==> src/rtl/frame_reader_pkg.sv <==
// -----------------------------------------------------------------------------
// frame_reader_pkg
// Shared types and helpers for the acoustics frame reader:
//   state_t            FSM state encoding
//   SYNC_BYTE_DEFAULT  frame header byte
//   MAX_FRAME_LEN      largest frame the 8-bit, stride-4 ring buffer can supply
//   SAMPLE_W           ring buffer sample width
//   sample_byte()      splits a 10-bit sample into its hi/lo transmit bytes
//   store_addr_w()     address width of the local frame store
// -----------------------------------------------------------------------------
package frame_reader_pkg;

  typedef enum logic [2:0] {
    IDLE,
    REQ,
    DRAIN,
    TX_HDR,
    TX_SEQ,
    TX_HI,
    TX_LO,
    TX_SUM
  } state_t;

  localparam logic [7:0] SYNC_BYTE_DEFAULT = 8'hA5;
  localparam int         MAX_FRAME_LEN     = 64;
  localparam int         SAMPLE_W          = 10;

  // hi byte carries the two MSBs right-aligned, lo byte the eight LSBs
  function automatic logic [7:0] sample_byte(input logic [SAMPLE_W-1:0] sample,
                                             input logic                hi);
    return hi ? {6'b0, sample[9:8]} : sample[7:0];
  endfunction

  // at least one address bit, even for a single-entry store
  function automatic int store_addr_w(input int n);
    return (n > 1) ? $clog2(n) : 1;
  endfunction

endpackage

==> src/rtl/frame_capture_store.sv <==
// -----------------------------------------------------------------------------
// frame_capture_store
// Local frame store: FRAME_LEN x 10-bit register file, one synchronous write
// port and one asynchronous read port, so it can map to distributed RAM.
// Ports:
//   clk      clock
//   wr_en    write strobe, samples wr_data into entry wr_idx at posedge
//   wr_idx   write index
//   wr_data  sample to store
//   rd_idx   read index
//   rd_data  entry rd_idx, combinational
// The array is sized to a power of two so any index value stays in range;
// entries at or above FRAME_LEN are never written or used.
// -----------------------------------------------------------------------------
module frame_capture_store
  import frame_reader_pkg::*;
#(
  parameter int FRAME_LEN = 64,
  parameter int AW        = store_addr_w(FRAME_LEN)
) (
  input  logic                clk,
  input  logic                wr_en,
  input  logic [AW-1:0]       wr_idx,
  input  logic [SAMPLE_W-1:0] wr_data,
  input  logic [AW-1:0]       rd_idx,
  output logic [SAMPLE_W-1:0] rd_data
);

  logic [SAMPLE_W-1:0] mem [2**AW];

  always_ff @(posedge clk) begin
    if (wr_en) begin
      mem[wr_idx] <= wr_data;
    end
  end

  assign rd_data = mem[rd_idx];

endmodule

==> src/rtl/frame_reader.sv <==
// -----------------------------------------------------------------------------
// frame_reader
// Consumer end of the acoustics ring buffer. A primed trigger requests one
// frame (send_frame high for FRAME_LEN cycles), captures the returned samples
// into a local store, then sends header, sequence, hi/lo bytes per sample and
// a modulo-256 checksum over a valid/ready byte stream.
// Ports:
//   clk            clock
//   reset_b        asynchronous active-low reset
//   trigger        single-cycle frame request pulse
//   buf_primed     ring buffer primed level; latched into a sticky flag
//   send_frame     registered request to the ring buffer
//   frame_data     ring buffer read data, one sample per cycle
//   tx_data        byte toward the host link
//   tx_valid       tx_data valid
//   tx_ready       host link accepts a byte when tx_valid && tx_ready
//   busy           high in every state except IDLE
//   frame_dropped  one-cycle pulse when a trigger is rejected
//   frame_seq      sequence number of the last completed frame
//
// state  | meaning
// -------+---------------------------------------------------------------
// IDLE   | waiting for a trigger with the ring buffer primed
// REQ    | send_frame high, FRAME_LEN cycles timed by a down-counter
// DRAIN  | request done, waiting for the last sample to land in the store
// TX_HDR | sending SYNC_BYTE
// TX_SEQ | sending frame_seq+1
// TX_HI  | sending upper 2 bits of sample tx_idx
// TX_LO  | sending lower 8 bits of sample tx_idx
// TX_SUM | sending checksum; frame_seq advances on its handshake
// -----------------------------------------------------------------------------
module frame_reader
  import frame_reader_pkg::*;
#(
  parameter int         FRAME_LEN  = 64,
  parameter int         RD_LATENCY = 1,
  parameter logic [7:0] SYNC_BYTE  = SYNC_BYTE_DEFAULT
) (
  input  logic                clk,
  input  logic                reset_b,
  input  logic                trigger,
  input  logic                buf_primed,
  output logic                send_frame,
  input  logic [SAMPLE_W-1:0] frame_data,
  output logic [7:0]          tx_data,
  output logic                tx_valid,
  input  logic                tx_ready,
  output logic                busy,
  output logic                frame_dropped,
  output logic [7:0]          frame_seq
);

  localparam int IDX_W = $clog2(FRAME_LEN + 1);
  localparam int AW    = store_addr_w(FRAME_LEN);

  localparam logic [IDX_W-1:0] ONE      = IDX_W'(1);
  localparam logic [IDX_W-1:0] LEN_IDX  = IDX_W'(FRAME_LEN);
  localparam logic [IDX_W-1:0] LAST_IDX = IDX_W'(FRAME_LEN - 1);

  if (FRAME_LEN < 1 || FRAME_LEN > MAX_FRAME_LEN) begin : g_bad_frame_len
    $error("frame_reader: FRAME_LEN out of range");
  end
  if (RD_LATENCY < 1 || RD_LATENCY > 2) begin : g_bad_rd_latency
    $error("frame_reader: RD_LATENCY out of range");
  end

  state_t              state;
  logic                primed_seen;
  logic [IDX_W-1:0]    req_cnt;
  logic [IDX_W-1:0]    cap_cnt;
  logic [IDX_W-1:0]    tx_idx;
  logic [IDX_W-1:0]    tx_idx_inc;
  logic [RD_LATENCY:0] sf_pipe;
  logic [7:0]          checksum;

  logic                accept;
  logic                handshake;
  logic                cap_wr_en;
  logic                cap_last;
  logic [AW-1:0]       store_rd_idx;
  logic [SAMPLE_W-1:0] store_rd_data;

  assign accept     = (state == IDLE) && trigger && primed_seen;
  assign handshake  = tx_valid && tx_ready;
  assign tx_idx_inc = tx_idx + ONE;

  // Sample k is on frame_data RD_LATENCY+1 cycles after the ring buffer saw
  // request cycle k, so a delayed copy of send_frame marks the capture window.
  assign cap_wr_en = sf_pipe[RD_LATENCY] && (cap_cnt != LEN_IDX);
  assign cap_last  = cap_wr_en && (cap_cnt == LAST_IDX);

  // In TX_LO the next byte is the hi half of the following sample, so look ahead.
  assign store_rd_idx = (state == TX_LO) ? tx_idx_inc[AW-1:0] : tx_idx[AW-1:0];

  frame_capture_store #(
    .FRAME_LEN (FRAME_LEN),
    .AW        (AW)
  ) u_store (
    .clk     (clk),
    .wr_en   (cap_wr_en),
    .wr_idx  (cap_cnt[AW-1:0]),
    .wr_data (frame_data),
    .rd_idx  (store_rd_idx),
    .rd_data (store_rd_data)
  );

  // Capture runs independently of the FSM; it overlaps REQ -> DRAIN.
  always_ff @(posedge clk or negedge reset_b) begin
    if (!reset_b) begin
      sf_pipe <= '0;
      cap_cnt <= '0;
    end else begin
      sf_pipe <= {sf_pipe[RD_LATENCY-1:0], send_frame};
      if (accept) begin
        cap_cnt <= '0;
      end else if (cap_wr_en) begin
        cap_cnt <= cap_cnt + ONE;
      end
    end
  end

  always_ff @(posedge clk or negedge reset_b) begin
    if (!reset_b) begin
      state         <= IDLE;
      primed_seen   <= 1'b0;
      send_frame    <= 1'b0;
      tx_valid      <= 1'b0;
      tx_data       <= '0;
      busy          <= 1'b0;
      frame_dropped <= 1'b0;
      frame_seq     <= '0;
      req_cnt       <= '0;
      tx_idx        <= '0;
      checksum      <= '0;
    end else begin
      frame_dropped <= trigger && !accept;
      if (buf_primed) begin
        primed_seen <= 1'b1;
      end

      case (state)
        IDLE: begin
          if (accept) begin
            state      <= REQ;
            send_frame <= 1'b1;
            busy       <= 1'b1;
            req_cnt    <= LAST_IDX;
          end
        end

        REQ: begin
          if (req_cnt == '0) begin
            send_frame <= 1'b0;
            state      <= DRAIN;
          end else begin
            req_cnt <= req_cnt - ONE;
          end
        end

        DRAIN: begin
          if (cap_last || (cap_cnt == LEN_IDX)) begin
            state    <= TX_HDR;
            tx_valid <= 1'b1;
            tx_data  <= SYNC_BYTE;
          end
        end

        TX_HDR: begin
          if (handshake) begin
            state    <= TX_SEQ;
            tx_data  <= frame_seq + 8'd1;
            checksum <= '0;
            tx_idx   <= '0;
          end
        end

        TX_SEQ: begin
          if (handshake) begin
            state    <= TX_HI;
            tx_data  <= sample_byte(store_rd_data, 1'b1);
            checksum <= checksum + tx_data;
          end
        end

        TX_HI: begin
          if (handshake) begin
            state    <= TX_LO;
            tx_data  <= sample_byte(store_rd_data, 1'b0);
            checksum <= checksum + tx_data;
          end
        end

        TX_LO: begin
          if (handshake) begin
            checksum <= checksum + tx_data;
            tx_idx   <= tx_idx_inc;
            if (tx_idx_inc != LEN_IDX) begin
              state   <= TX_HI;
              tx_data <= sample_byte(store_rd_data, 1'b1);
            end else begin
              state   <= TX_SUM;
              tx_data <= checksum + tx_data;
            end
          end
        end

        TX_SUM: begin
          if (handshake) begin
            state     <= IDLE;
            tx_valid  <= 1'b0;
            busy      <= 1'b0;
            frame_seq <= frame_seq + 8'd1;
          end
        end

        default: begin
          state <= IDLE;
        end
      endcase
    end
  end

endmodule

==> config.mk <==
export PLATFORM = ihp-sg13g2
export DESIGN_NAME = frame_reader
export DESIGN_NICKNAME = d
export VERILOG_FILES = /design/src/rtl/frame_reader_pkg.sv /design/src/rtl/frame_capture_store.sv /design/src/rtl/frame_reader.sv
export SDC_FILE = /design/constraint.sdc
export NUM_CORES = 1
export LEC_CHECK = 0
export ABC_CLOCK_PERIOD_IN_PS = 5400
export BUFFER_PORTS_ARGS = -buffer_cell sg13g2_buf_2
export CORE_MARGIN = 20
export CORE_UTILIZATION = 45
export DETAILED_ROUTE_END_ITERATION = 8
export PLACE_DENSITY = 0.69
export SYNTH_ARGS = -nofsm -noshare
export SYNTH_HDL_FRONTEND = slang
export SYNTH_HIERARCHICAL = 1
export SYNTH_SLANG_ARGS = --single-unit
==> constraint.sdc <==
create_clock -name clk -period 5.4 [get_ports clk]
set_clock_uncertainty 0.05 [all_clocks]
set_input_delay 1.08 -clock clk [delete_from_list [all_inputs] [get_ports clk]]
set_output_delay 1.08 -clock clk [all_outputs]
set_load 0.05 [all_outputs]
# Word-level counts from Yosys, hierarchy flattened
# Memory sizes are Yosys's and may differ from the RTL's.
# Index checks and enable logic that the tools add are counted.
word_totals:
  memories: 1
  mem_bits_rw: 640
  reg_bits: 55
  wordCells: 105
  out_inout_bits: 20
mem_list:
  columns: ["name", "depth", "width", "read_ports", "rd_clocked_by_memory_dff", "write_ports", "line", "rtl"]
  rows:
  - ["u_store.mem", 64, 10, 1, 0, 1, "frame_capture_store.sv:29", "logic [SAMPLE_W-1:0] mem [2**AW];"]
op_classes:
  eq_ne: 21
  n_addsub: 5
  mux: 38
  n_reduce_logical: 27
ops:
  columns: ["operator", "count"]
  rows:
  - ["$mux 8", 8]
  - ["$mux 7", 6]
  - ["$pmux 8 s5", 1]
  - ["$pmux 7 s2", 2]
  - ["$mux 3", 8]
  - ["$pmux 3 s8", 1]
  - ["$ne 2x2->1 const B", 9]
  - ["$reduce_and 3->1", 6]
  - ["$pmux 8 s2", 1]
  - ["$add 7x1->7 const B", 2]
  - ["$ne 7x7->1 const B", 2]
  - ["$eq 3x3->1 const B", 4]
  - ["$reduce_bool 2->1", 6]
  - ["$add 8x1->8 const B", 1]
  - ["$add 8x8->8", 1]
  - ["$reduce_and 8->1", 1]
  - ["$eq 7x6->1 const B", 1]
  - ["$eq 7x7->1 const B", 1]
  - ["$logic_not 7->1", 1]
  - ["$sub 7x1->7 const B", 1]
  - ["$eq 3x2->1 const B", 2]
  - ["$logic_and 1x1->1", 6]
  - ["$mux 1", 6]
  - ["$mux 6", 1]
  - ["11 further kinds", 13]

# Longest topological paths before layout
# Gate-level depths: netlist (run 1).
depth:
  depth_word: 6
  mapped_depth: 22
  depth_no_buf: 17

# Modules after synthesis
# Netlist (run 1), hierarchy kept.
modules_own_cells:
  columns: ["mod", "seq_area_each_um2", "instances", "cells_per_inst", "area_per_inst_um2"]
  rows:
  - ["frame_capture_store", 31352.8, 1, 1962, 55535.6]
  - ["frame_reader", 2694.4, 1, 399, 5978.0]

# Worst setup path before layout (run 1)
# Ideal clock, no wire load.
synth_timing:
  path_kind: "reg-to-reg"
  start: "register state[2]"
  end: "register tx_data[0]"
  path_buffers: 3
  setup_time_ps: 125
  required_ps: 5225
  setup_slack_ps: 3113
  path_stages_with_launch: 21
  t_arrival_ps: 2112
  synth_period_minus_slack_ps: 2287
  cell_sequence: "dfrbpq_1 -> inv_1 -> nor2_1 -> nand2_1 -> nor2_1 -> xor2_1 -> buf_16 -> buf_16 -> buf_8 -> mux4_1 -> a22oi_1 -> nand2_1 -> a22oi_1 -> nand2_1 -> o21ai_1 -> a22oi_1 -> or2_1 -> a21oi_1 -> a21oi_1 -> nor2_1 -> a21oi_1"
synth_via:
  elab_cells_between_ends: 19
  classes_between: "eq/ne (10); mux (6); reduce/logical (2); memory (1)"
synth_lines:
  columns: ["item", "line", "rtl"]
  rows:
  - ["start: declaration", "frame_reader.sv:67", "state_t state;"]
  - ["start signal: assignment", "frame_reader.sv:124", "state <= IDLE;"]
  - ["start signal: assignment", "frame_reader.sv:144", "state <= REQ;"]
  - ["start signal: assignment", "frame_reader.sv:154", "state <= DRAIN;"]
  - ["$eq 3x3->1", "frame_reader.sv:93", "assign store_rd_idx = (state == TX_LO) ? tx_idx_inc[AW-1:0] : tx_idx[AW-1:0];"]
  - ["$mux 6", "frame_reader.sv:93", null]
  - ["named net store_rd_idx[2]", "frame_reader.sv:80", "logic [AW-1:0] store_rd_idx;"]
  - ["$mem_v2 64x10", null, null]
  - ["named net store_rd_data[0]", "frame_reader.sv:81", "logic [SAMPLE_W-1:0] store_rd_data;"]
  - ["$mux 8", "frame_reader.sv:186", "if (handshake) begin"]
  - ["$pmux 8 s5", "frame_reader.sv:141", "case (state)"]
  - ["end signal: assignment", "frame_reader.sv:188", "tx_data <= sample_byte(store_rd_data, 1'b0);"]
  - ["end signal: assignment", "frame_reader.sv:199", "tx_data <= sample_byte(store_rd_data, 1'b1);"]
  - ["end signal: assignment", "frame_reader.sv:202", "tx_data <= checksum + tx_data;"]
  - ["end: declaration", "frame_reader.sv:45", "output logic [7:0] tx_data,"]
# The timed path passes the listed nets, and every way through them passes these cells. The select of a mux whose other input is x is not followed.
# A chain may end at the register's enable or synchronous reset.

# Worst setup path in the final report (run 1)
layout_timing:
  start: "register state[2]"
  end: "register tx_data[5]"
# The elaborated chain is that of the path after synthesis.

==> results.md, run 1 <==
* Cell Pwr Density at 281.2 nW/µm²
* Die X at 409.7 µm
* CP Class: reg -> reg
* Cells after Synth at 2361
* TAP cells at 0
* Max-fanout violation count at 1
* Row count at 97
* Worst R2R End: tx_data[5]
* Starting Density at 0.4545
* H-tree Lvls at 4
* Max Slew Vio Count at 0
* Largest net degree at the start of global routing at 17
* CTS buffer count at 104
* Initial drt markers at 1137
* Vias post-DR at 20.49k
* R2R setup slack at 1.19 ns
* Achievable clock frequency at 237.7 MHz
* I/O pin cnt at 35
* Tmin final at 4.207 ns
* Status: finished with violations
* Leak pwr at 4.569 µW
* Sequential share of the synthesized area at 0.5535
* Drt pass-1 iters at 5
* Finish-stage setup viols at 0
* Layout area overhead at 13.73%
* Syn avg cell area at 26.05 µm²
* Seq cells post-synth at 695
* Share of layout cells above drive strength 1 at 0.05908
* Worst setup SP type: register
* First-pass GRT wire length at 179000 µm
* CTS root buf: buf_16
* Detailed-placement wirelength estimate at 91770 µm
* Vias per inst at 6.441
* Failing checks: fanout limit
* Die Height at 409.7 µm
* Worst ir drop on vdd at 4087 µV
* Arr. time, crit path at 4.38 ns
* Unique masters post-synth at 40
* Mapped Area at 61520 µm²
* CP max-delay cell: xor2_1
* CTS tree: built
* Fin crit share at 0.7791
* # diodes at 0
* TritonCTS Sinks at 695
* RSZ-0062 raised after global routing: false
* Req. time, crit path at 5.57 ns
* Worst r2r src: state[2]
* Die area at 167900 µm²
* Initial antenna violation count at 0
* R2R depth at 18
* Routed WL at 121100 µm
* Critical path, cell by cell: inv_1 > nor2_1 > nand2_1 > nor2_1 > xor2_1 > buf_1 > buf_1 > mux4_1 > nor2_1 > nor4_1 > nor2_1 > nor3_1 > o21ai_1 > nand2_1 > a21oi_1 > o21ai_1 > o21ai_1 > a21oi_1
* Buffers plus inverters on the worst setup path at 3
* Hold Crit Class: reg -> reg
* Clk Latency, worst-skew pair at 0.35 ns
* Gpl congestion at 0.4676
* CP Capture Type: register
* Slew @ Worst Pin at 1.129 ns
* Hold-critical path depth at 0
* Congestion Overflow GR at 0
* # port buffers at 34
* DRT antenna net count at 0
* Vias in the first global route at 22.29k
* Yosys warns at 4
* Clock buffer depth at 3
* Total power at 19680 µW
* Final nets at 3189
* Hold_buf cts at 0
* Post-DR wirelength/cell at 38.04 µm
* DRC at 0
* Max-slew headroom at the worst pin at 0.5497
* Worst Hold End: sf_pipe[1]
* Clk slew on worst S/H paths at 0.03 ns
* GRT Total Usage at 0.09340
* CP max stage delay at 0.88 ns
* Top delay family on crit path: simple AND/OR/NAND/NOR gates
* Final Hold Viols at 0
* Critical-path maximum fanout at 8
* Min-delay src: sf_pipe[0]
* Cell with the most instances on the worst path: nor2_1
* Post CTS Setup Buffer Count at 0
* Post-Route Setup TNS at 0 ns
* Placeable Area at 135300 µm²
* # resized after CTS at 0
* Max-Cap Viols at 0
-- flip-flops by register name (all words and copies together) (netlist names), 2 cells and up --
name and count:
sf_pipe 2, state 3, cap_cnt 7, tx_idx 7, checksum 8, frame_seq 8
req_cnt 7, u_store/mem 640, tx_data 8
-- layout make-up --
cell class,instances,area (µm²)
inverters,26,148.8
multi-input cells,1403,23710
flip-flops and latches,695,34050
clock buffers,113,5126
fillers,6946,65380
clock inverters,1,5.443
tie cells,640,4645
repair buffers,304,2277
-- synthesized netlist by cell type, drive strengths merged --
library cell  count  area (µm²)
mux4            163        6211
nand3b            9       114.3
dfrbpq          695       34050
and2             12       108.9
and4              2       30.84
tiehi             1       7.258
a22oi            49       531.6
or2               9       81.65
o21ai            52       471.7
a21o             10       127.0
nor4              9       130.6
inv              26       148.8
buf             236        3600
nand4            18       196.0
nor2            124       983.4
nor3             34       315.7
nand2b           24       228.6
and3              5       63.50
a21oi            51       462.7
nand3            31       281.2
xor2             18       261.3
or4               3       43.55
nor2b            24       232.2
a221oi            7       101.6
or3               8       101.6
mux2            653       11850
xnor2            20       290.3
nand2            68       493.5
-- layer usage --
layer	vias up	GRT usage	routed length, µm
Metal3	396	0.1472	52670
Metal4	8	0.004625	3935
Metal1	10304	-	-
Metal2	9786	0.2295	64270
Metal5	-	0.0004472	174
-- through the flow --
| stage | hold slack, ns | util | worst slack, ns | cells | cell area, µm² |
|---|---|---|---|---|---|
| after detailed placement | 0.1405 | 0.4790 | 1.190 | 3068 | 64830 |
| final | 0.1466 | 0.5169 | 1.193 | 3182 | 69960 |
| after global routing | 0.1620 | 0.5169 | 0.8428 | 3182 | 69960 |
| after global placement | 0.1471 | 0.4790 | 1.248 | 3068 | 64830 |
| after floorplan | 0.1336 | - | 3.113 | 3000 | 66150 |
| after CTS | 0.1520 | 0.5169 | 1.164 | 3182 | 69960 |
-- how the worst max path moves through the flow --
stage | startpoint | end | slack [ns] | cells after the start
global route | state[2] | tx_data[5] | 0.84 | 18
floorplan | state[2] | tx_data[0] | 3.11 | 20
finish | state[2] | tx_data[5] | 1.19 | 18
detailed placement | state[2] | tx_data[5] | 1.19 | 18
CTS | state[2] | tx_data[5] | 1.16 | 18
global placement | state[2] | tx_data[5] | 1.25 | 18
-- cell usage in the layout, fill, tap and decap left out, types with 5 or more instances in the layout --
cell type,instances
and2_1,12
nor2_1,101
xnor2_1,20
buf_1,265
nor2_2,23
a21oi_1,51
nand2b_1,22
buf_16,113
mux4_1,163
a21o_1,10
xor2_1,18
buf_2,39
nor2b_1,20
dfrbpq_1,695
nor4_1,6
o21ai_1,52
nor3_1,33
mux2_1,653
tiehi,640
a221oi_1,7
nand3_1,31
a22oi_1,49
or2_1,9
inv_1,25
or3_1,8
nand3b_1,9
and3_1,5
nand4_1,18
nand2_1,68
-- cells by family after synthesis --
group | share of synthesized area
muxes | 0.2936
DFF | 0.5535
and+or+nand+nor | 0.05536
buffers and inverters | 0.06094
AOI/OAI and AO/OA | 0.02755
xor gates and xnor gates | 0.008967
other | 0.0001180
-- power by group --
part	internal, µW	switching [µW]	total (µW)
Sequential	9780	784	10600
Combinational	2450	2080	4530
Clock	3030	1540	4580
Power figures use the tool's default switching activity.
==> run 2: changes to the inputs <==
--- a/config.mk
+++ b/config.mk
@@ -5,7 +5,7 @@
 export SDC_FILE = /design/constraint.sdc
 export NUM_CORES = 1
 export LEC_CHECK = 0
-export ABC_CLOCK_PERIOD_IN_PS = 5400
+export ABC_CLOCK_PERIOD_IN_PS = 4210
 export BUFFER_PORTS_ARGS = -buffer_cell sg13g2_buf_2
 export CORE_MARGIN = 20
 export CORE_UTILIZATION = 45
==> constraint.sdc (replaced) <==
create_clock -name clk -period 4.21 [get_ports clk]
set_clock_uncertainty 0.05 [all_clocks]
set_input_delay 0.842 -clock clk [delete_from_list [all_inputs] [get_ports clk]]
set_output_delay 0.842 -clock clk [all_outputs]
set_load 0.05 [all_outputs]
==> results.md, run 2 (synthesis results as in run 1) <==
* Die X at 409.7 µm
* Critical-path maximum fanout at 8
* Status: finished with violations
* Tmin final at 3.394 ns
* CTS root buf: buf_16
* Starting Density at 0.4545
* Hold Crit Class: reg -> reg
* Worst setup SP type: register
* Achievable clock frequency at 294.6 MHz
* Max-slew headroom at the worst pin at 0.6038
* TAP cells at 0
* Hold_buf cts at 0
* Slew @ Worst Pin at 0.9935 ns
* Reg with most FFs: u_store/mem
* Vias post-DR at 20.40k
* Cell Pwr Density at 360.7 nW/µm²
* Detailed-placement wirelength estimate at 91350 µm
* Leak pwr at 4.562 µW
* # port buffers at 34
* Die area at 167900 µm²
* CTS buffer count at 104
* Commonest cells after routing, fill and taps aside: 695 x dfrbpq_1, 653 x mux2_1, 640 x tiehi
* Clk Latency, worst-skew pair at 0.35 ns
* Largest net degree at the start of global routing at 17
* # resized after CTS at 0
* First-pass GRT wire length at 178100 µm
* Req. time, crit path at 4.37 ns
* Initial antenna violation count at 0
* Post-Route Setup TNS at 0 ns
* TritonCTS Sinks at 695
* Congestion Overflow GR at 0
* Final Hold Viols at 0
* Clk slew on worst S/H paths at 0.03 ns
* CP Class: reg -> reg
* DRC at 0
* Placeable Area at 135300 µm²
* Gpl congestion at 0.4725
* RSZ-0062 raised after global routing: false
* Vias per inst at 6.396
* Fin crit share at 0.8062
* Drt pass-1 iters at 5
* Clock buffer depth at 3
* Fillers at 6956
* Die Height at 409.7 µm
* Post-DR wirelength/cell at 37.79 µm
* Max Slew Vio Count at 0
* Non-Filler Instances at 3189
* Max-Cap Viols at 0
* Row count at 97
* DRT antenna net count at 0
* Finish-stage setup viols at 0
* Placed cell count at 3075
* Area post-placement at 65030 µm²
* Routed WL at 120500 µm
* Final nets at 3196
* Arr. time, crit path at 3.56 ns
* Share of layout cells above drive strength 1 at 0.06711
* Design Area, Final at 70160 µm²
* FF+latch area at 34050 µm²
* Layout area overhead at 14.05%
* I/O pin cnt at 35
* Worst ir drop on vdd at 5306 µV
* Initial drt markers at 987
* Most common cell after layout, fill and taps aside: dfrbpq_1
* Vias in the first global route at 22.04k
* H-tree Lvls at 4
* GRT Total Usage at 0.09275
* CP Capture Type: register
* Failing checks: fanout limit
* Max reg flops at 640
* # diodes at 0
* Max-fanout violation count at 1
* Area of the multi-input gates at 23710 µm²
* Post CTS Setup Buffer Count at 0
* CTS tree: built
-- run 2: changes by cell type in the layout (fill, tap and decap cells not counted), sizes merged --
cell,before,now
buf,417,424
-- run 2: path summary, 6_finish.rpt --
kind                            slack, ns        from  depth (start not counted)           to
min in group asynchronous            0.70     reset_b                          1  checksum[0]
worst min-delay path                 0.15  sf_pipe[0]                          0   sf_pipe[1]
worst max-delay path                 0.82    state[2]                         16   tx_data[6]
max in group asynchronous            2.42     reset_b                          5   cap_cnt[5]
worst max register to register       0.82    state[2]                         16   tx_data[6]
worst min register to register       0.15  sf_pipe[0]                          0   sf_pipe[1]
-- run 2: layout make-up --
class                   count  share of cell area
clock buffers             113             0.07306
clock inverters             1          0.00007758
repair buffers            311             0.03527
multi-input cells        1403              0.3380
tie cells                 640             0.06620
flip-flops and latches    695              0.4853
inverters                  26            0.002121
-- run 2: per-layer routing --
layer   part of all wire  routed length (µm)  global-route usage  vias to the layer above
Metal5            0.0015                 178                   0                        -
Metal4             0.022                2700           0.0007999                       21
Metal2              0.53               63520              0.2243                     9690
Metal1                 -                   -                   -                    10324
Metal3              0.45               54110              0.1525                      363
-- run 2: where the power goes --
part           internal [µW]  switching, µW
combinational           3170           2710
clock                   3890           1980
sequential             12500           1000
total                  19600           5690
-- run 2: critical path, cell delays in order (launching register included) --
cell      delay [ns]
dfrbpq_1        0.18
inv_1           0.07
nor2_1          0.12
nand2_1         0.22
nor2_1          0.12
xor2_1          0.36
buf_8           0.19
buf_2           0.17
buf_1           0.27
mux4_1          0.33
a22oi_1         0.11
nand2_1         0.17
a22oi_1         0.21
nand3_1         0.28
a22oi_1         0.18
nand3b_1        0.11
nand4_1         0.10
-- run 2: per-stage QoR --
stage	hold WS (ns)	worst slack, ns	total power (µW)	util
3_3_place_gp	0.1476	0.8720	19220	0.4805
4_1_cts	0.1571	0.8754	25300	0.5184
3_5_place_dp	0.1490	0.8777	19420	0.4805
6_report	0.1453	0.8160	25300	0.5184
2_1_floorplan	0.1336	1.923	17980	-
5_1_grt	0.1575	0.6050	26160	0.5184
==> run 3: changes to the inputs <==
--- a/config.mk
+++ b/config.mk
@@ -5,12 +5,12 @@
 export SDC_FILE = /design/constraint.sdc
 export NUM_CORES = 1
 export LEC_CHECK = 0
-export ABC_CLOCK_PERIOD_IN_PS = 4210
+export ABC_CLOCK_PERIOD_IN_PS = 2800
 export BUFFER_PORTS_ARGS = -buffer_cell sg13g2_buf_2
 export CORE_MARGIN = 20
 export CORE_UTILIZATION = 45
 export DETAILED_ROUTE_END_ITERATION = 8
-export PLACE_DENSITY = 0.69
+export PLACE_DENSITY = 0.72
 export SYNTH_ARGS = -nofsm -noshare
 export SYNTH_HDL_FRONTEND = slang
 export SYNTH_HIERARCHICAL = 1
==> constraint.sdc (replaced) <==
create_clock -name clk -period 2.8 [get_ports clk]
set_clock_uncertainty 0.05 [all_clocks]
set_input_delay 0.56 -clock clk [delete_from_list [all_inputs] [get_ports clk]]
set_output_delay 0.56 -clock clk [all_outputs]
set_load 0.05 [all_outputs]
==> results.md, run 3 (synthesis results as in run 1) <==
* Status: finished with violations
* Failing checks: fanout limit
* Final nets at 3267
* Row count at 97
* Total power at 38530 µW
* CTS root buf: buf_16
* Most common cell after layout, fill and taps aside: dfrbpq_1
* Hold-critical path depth at 0
* Congestion Overflow GR at 0
* Fin crit share at 0.9646
* Vias post-DR at 20.98k
* GRT Total Usage at 0.09365
* WHS at 0.1520 ns
* Initial drt markers at 1062
* Max reg flops at 640
* Starting Density at 0.4545
* Fillers at 6853
* CTS tree: built
* Arr. time, crit path at 2.87 ns
* Share of layout cells above drive strength 1 at 0.08405
* R2R depth at 19
* FF+latch area at 34050 µm²
* Slew @ Worst Pin at 0.9385 ns
* Pre-CTS WS at 0.05813 ns
* Tmin final at 2.701 ns
* Final Worst Setup Slack at 0.09898 ns
* Final Hold Viols at 0
* Reg with most FFs: u_store/mem
* CP Capture Type: register
* # port buffers at 34
* Largest net degree at the start of global routing at 17
* Worst ir drop on vdd at 13970 µV
* First-pass GRT wire length at 179000 µm
* Max Slew Vio Count at 0
* Initial antenna violation count at 0
* Area of the multi-input gates at 23760 µm²
* Vias per inst at 6.436
* CP Class: reg -> reg
* Max-Cap Viols at 0
* Die X at 409.7 µm
* Layout area overhead at 15.63%
* Design Area, Final at 71130 µm²
* Area post-placement at 65820 µm²
* Drt pass-1 iters at 4
* Die area at 167900 µm²
* TritonCTS Sinks at 695
* Max-fanout violation count at 1
* DRT antenna net count at 0
* Worst setup SP type: register
* Cell Pwr Density at 541.6 nW/µm²
* Req. time, crit path at 2.96 ns
* Vias in the first global route at 22.35k
* Clk slew on worst S/H paths at 0.03 ns
* Leak pwr at 4.535 µW
* # diodes at 0
* Die Height at 409.7 µm
* Gpl congestion at 0.4974
* Max-slew headroom at the worst pin at 0.6257
* Hold_buf cts at 0
* Clk Latency, worst-skew pair at 0.35 ns
* Commonest cells after routing, fill and taps aside: 695 x dfrbpq_1, 653 x mux2_1, 640 x tiehi
* H-tree Lvls at 4
* Critical-path maximum fanout at 8
* Clock buffer depth at 3
* Hold Crit Class: reg -> reg
* Finish-stage setup viols at 0
* Placeable Area at 135300 µm²
* Detailed-placement wirelength estimate at 92680 µm
* Routed WL at 122000 µm
* Post-DR wirelength/cell at 37.44 µm
* DRC at 0
* TAP cells at 0
* Achievable clock frequency at 370.2 MHz
* CTS buffer count at 104
* I/O pin cnt at 35
run 3: cell type report:
type                    instances  area share
clock buffers                 113     0.07206
clock inverters                 1  0.00007652
inverters                      26    0.002092
multi-input cells            1403      0.3340
repair buffers                382     0.04778
flip-flops and latches        695      0.4787
tie cells                     640     0.06530
run 3: critical path, stage by stage (launching register included):
cell and delay (ns):
dfrbpq_1 0.19, inv_1 0.04, nor2_1 0.10, nand2_1 0.10
buf_1 0.12, xnor2_1 0.12, buf_8 0.14, buf_8 0.11
buf_8 0.10, buf_4 0.13, buf_1 0.14, mux4_1 0.16
a22oi_1 0.19, and2_1 0.13, o21ai_1 0.21, and3_1 0.22
a22oi_1 0.08, nor2_1 0.08, a21oi_1 0.05, o21ai_1 0.09
run 3: final timing paths:
path / start / endpoint / slack, ns
worst max-delay path: state[2] / tx_data[3] / 0.1
worst min-delay path: sf_pipe[0] / sf_pipe[1] / 0.15
worst max register to register: state[2] / tx_data[3] / 0.1
worst min register to register: sf_pipe[0] / sf_pipe[1] / 0.15
max in group asynchronous: reset_b / tx_idx[1] / 1.77
min in group asynchronous: reset_b / tx_data[5] / 0.39
run 3: metal layers:
metal / GRT usage / vias up / wire length, µm
Metal5: 0 / - / 64
Metal4: 0.001825 / 8 / 3895
Metal3: 0.1492 / 496 / 53280
Metal2: 0.2315 / 9973 / 64800
Metal1: - / 10503 / -
run 3: report_power, final:
part           switching [µW]  internal [µW]
clock network            2960           5850
logic                    4370           5000
registers                1470          18900
run 3: through the flow:
stage	setup TNS (ns)	std cells	util
floorplan	0	3000	-
global placement	0	3143	0.4863
detailed placement	0	3143	0.4863
CTS	0	3257	0.5242
global route	-0.0002502	3260	0.5256
finish	0	3260	0.5256
run 3: timing repair:
action,CTS,global route
setup endpoints to repair,0,6
setup buffers,0,3
resized for setup,0,31
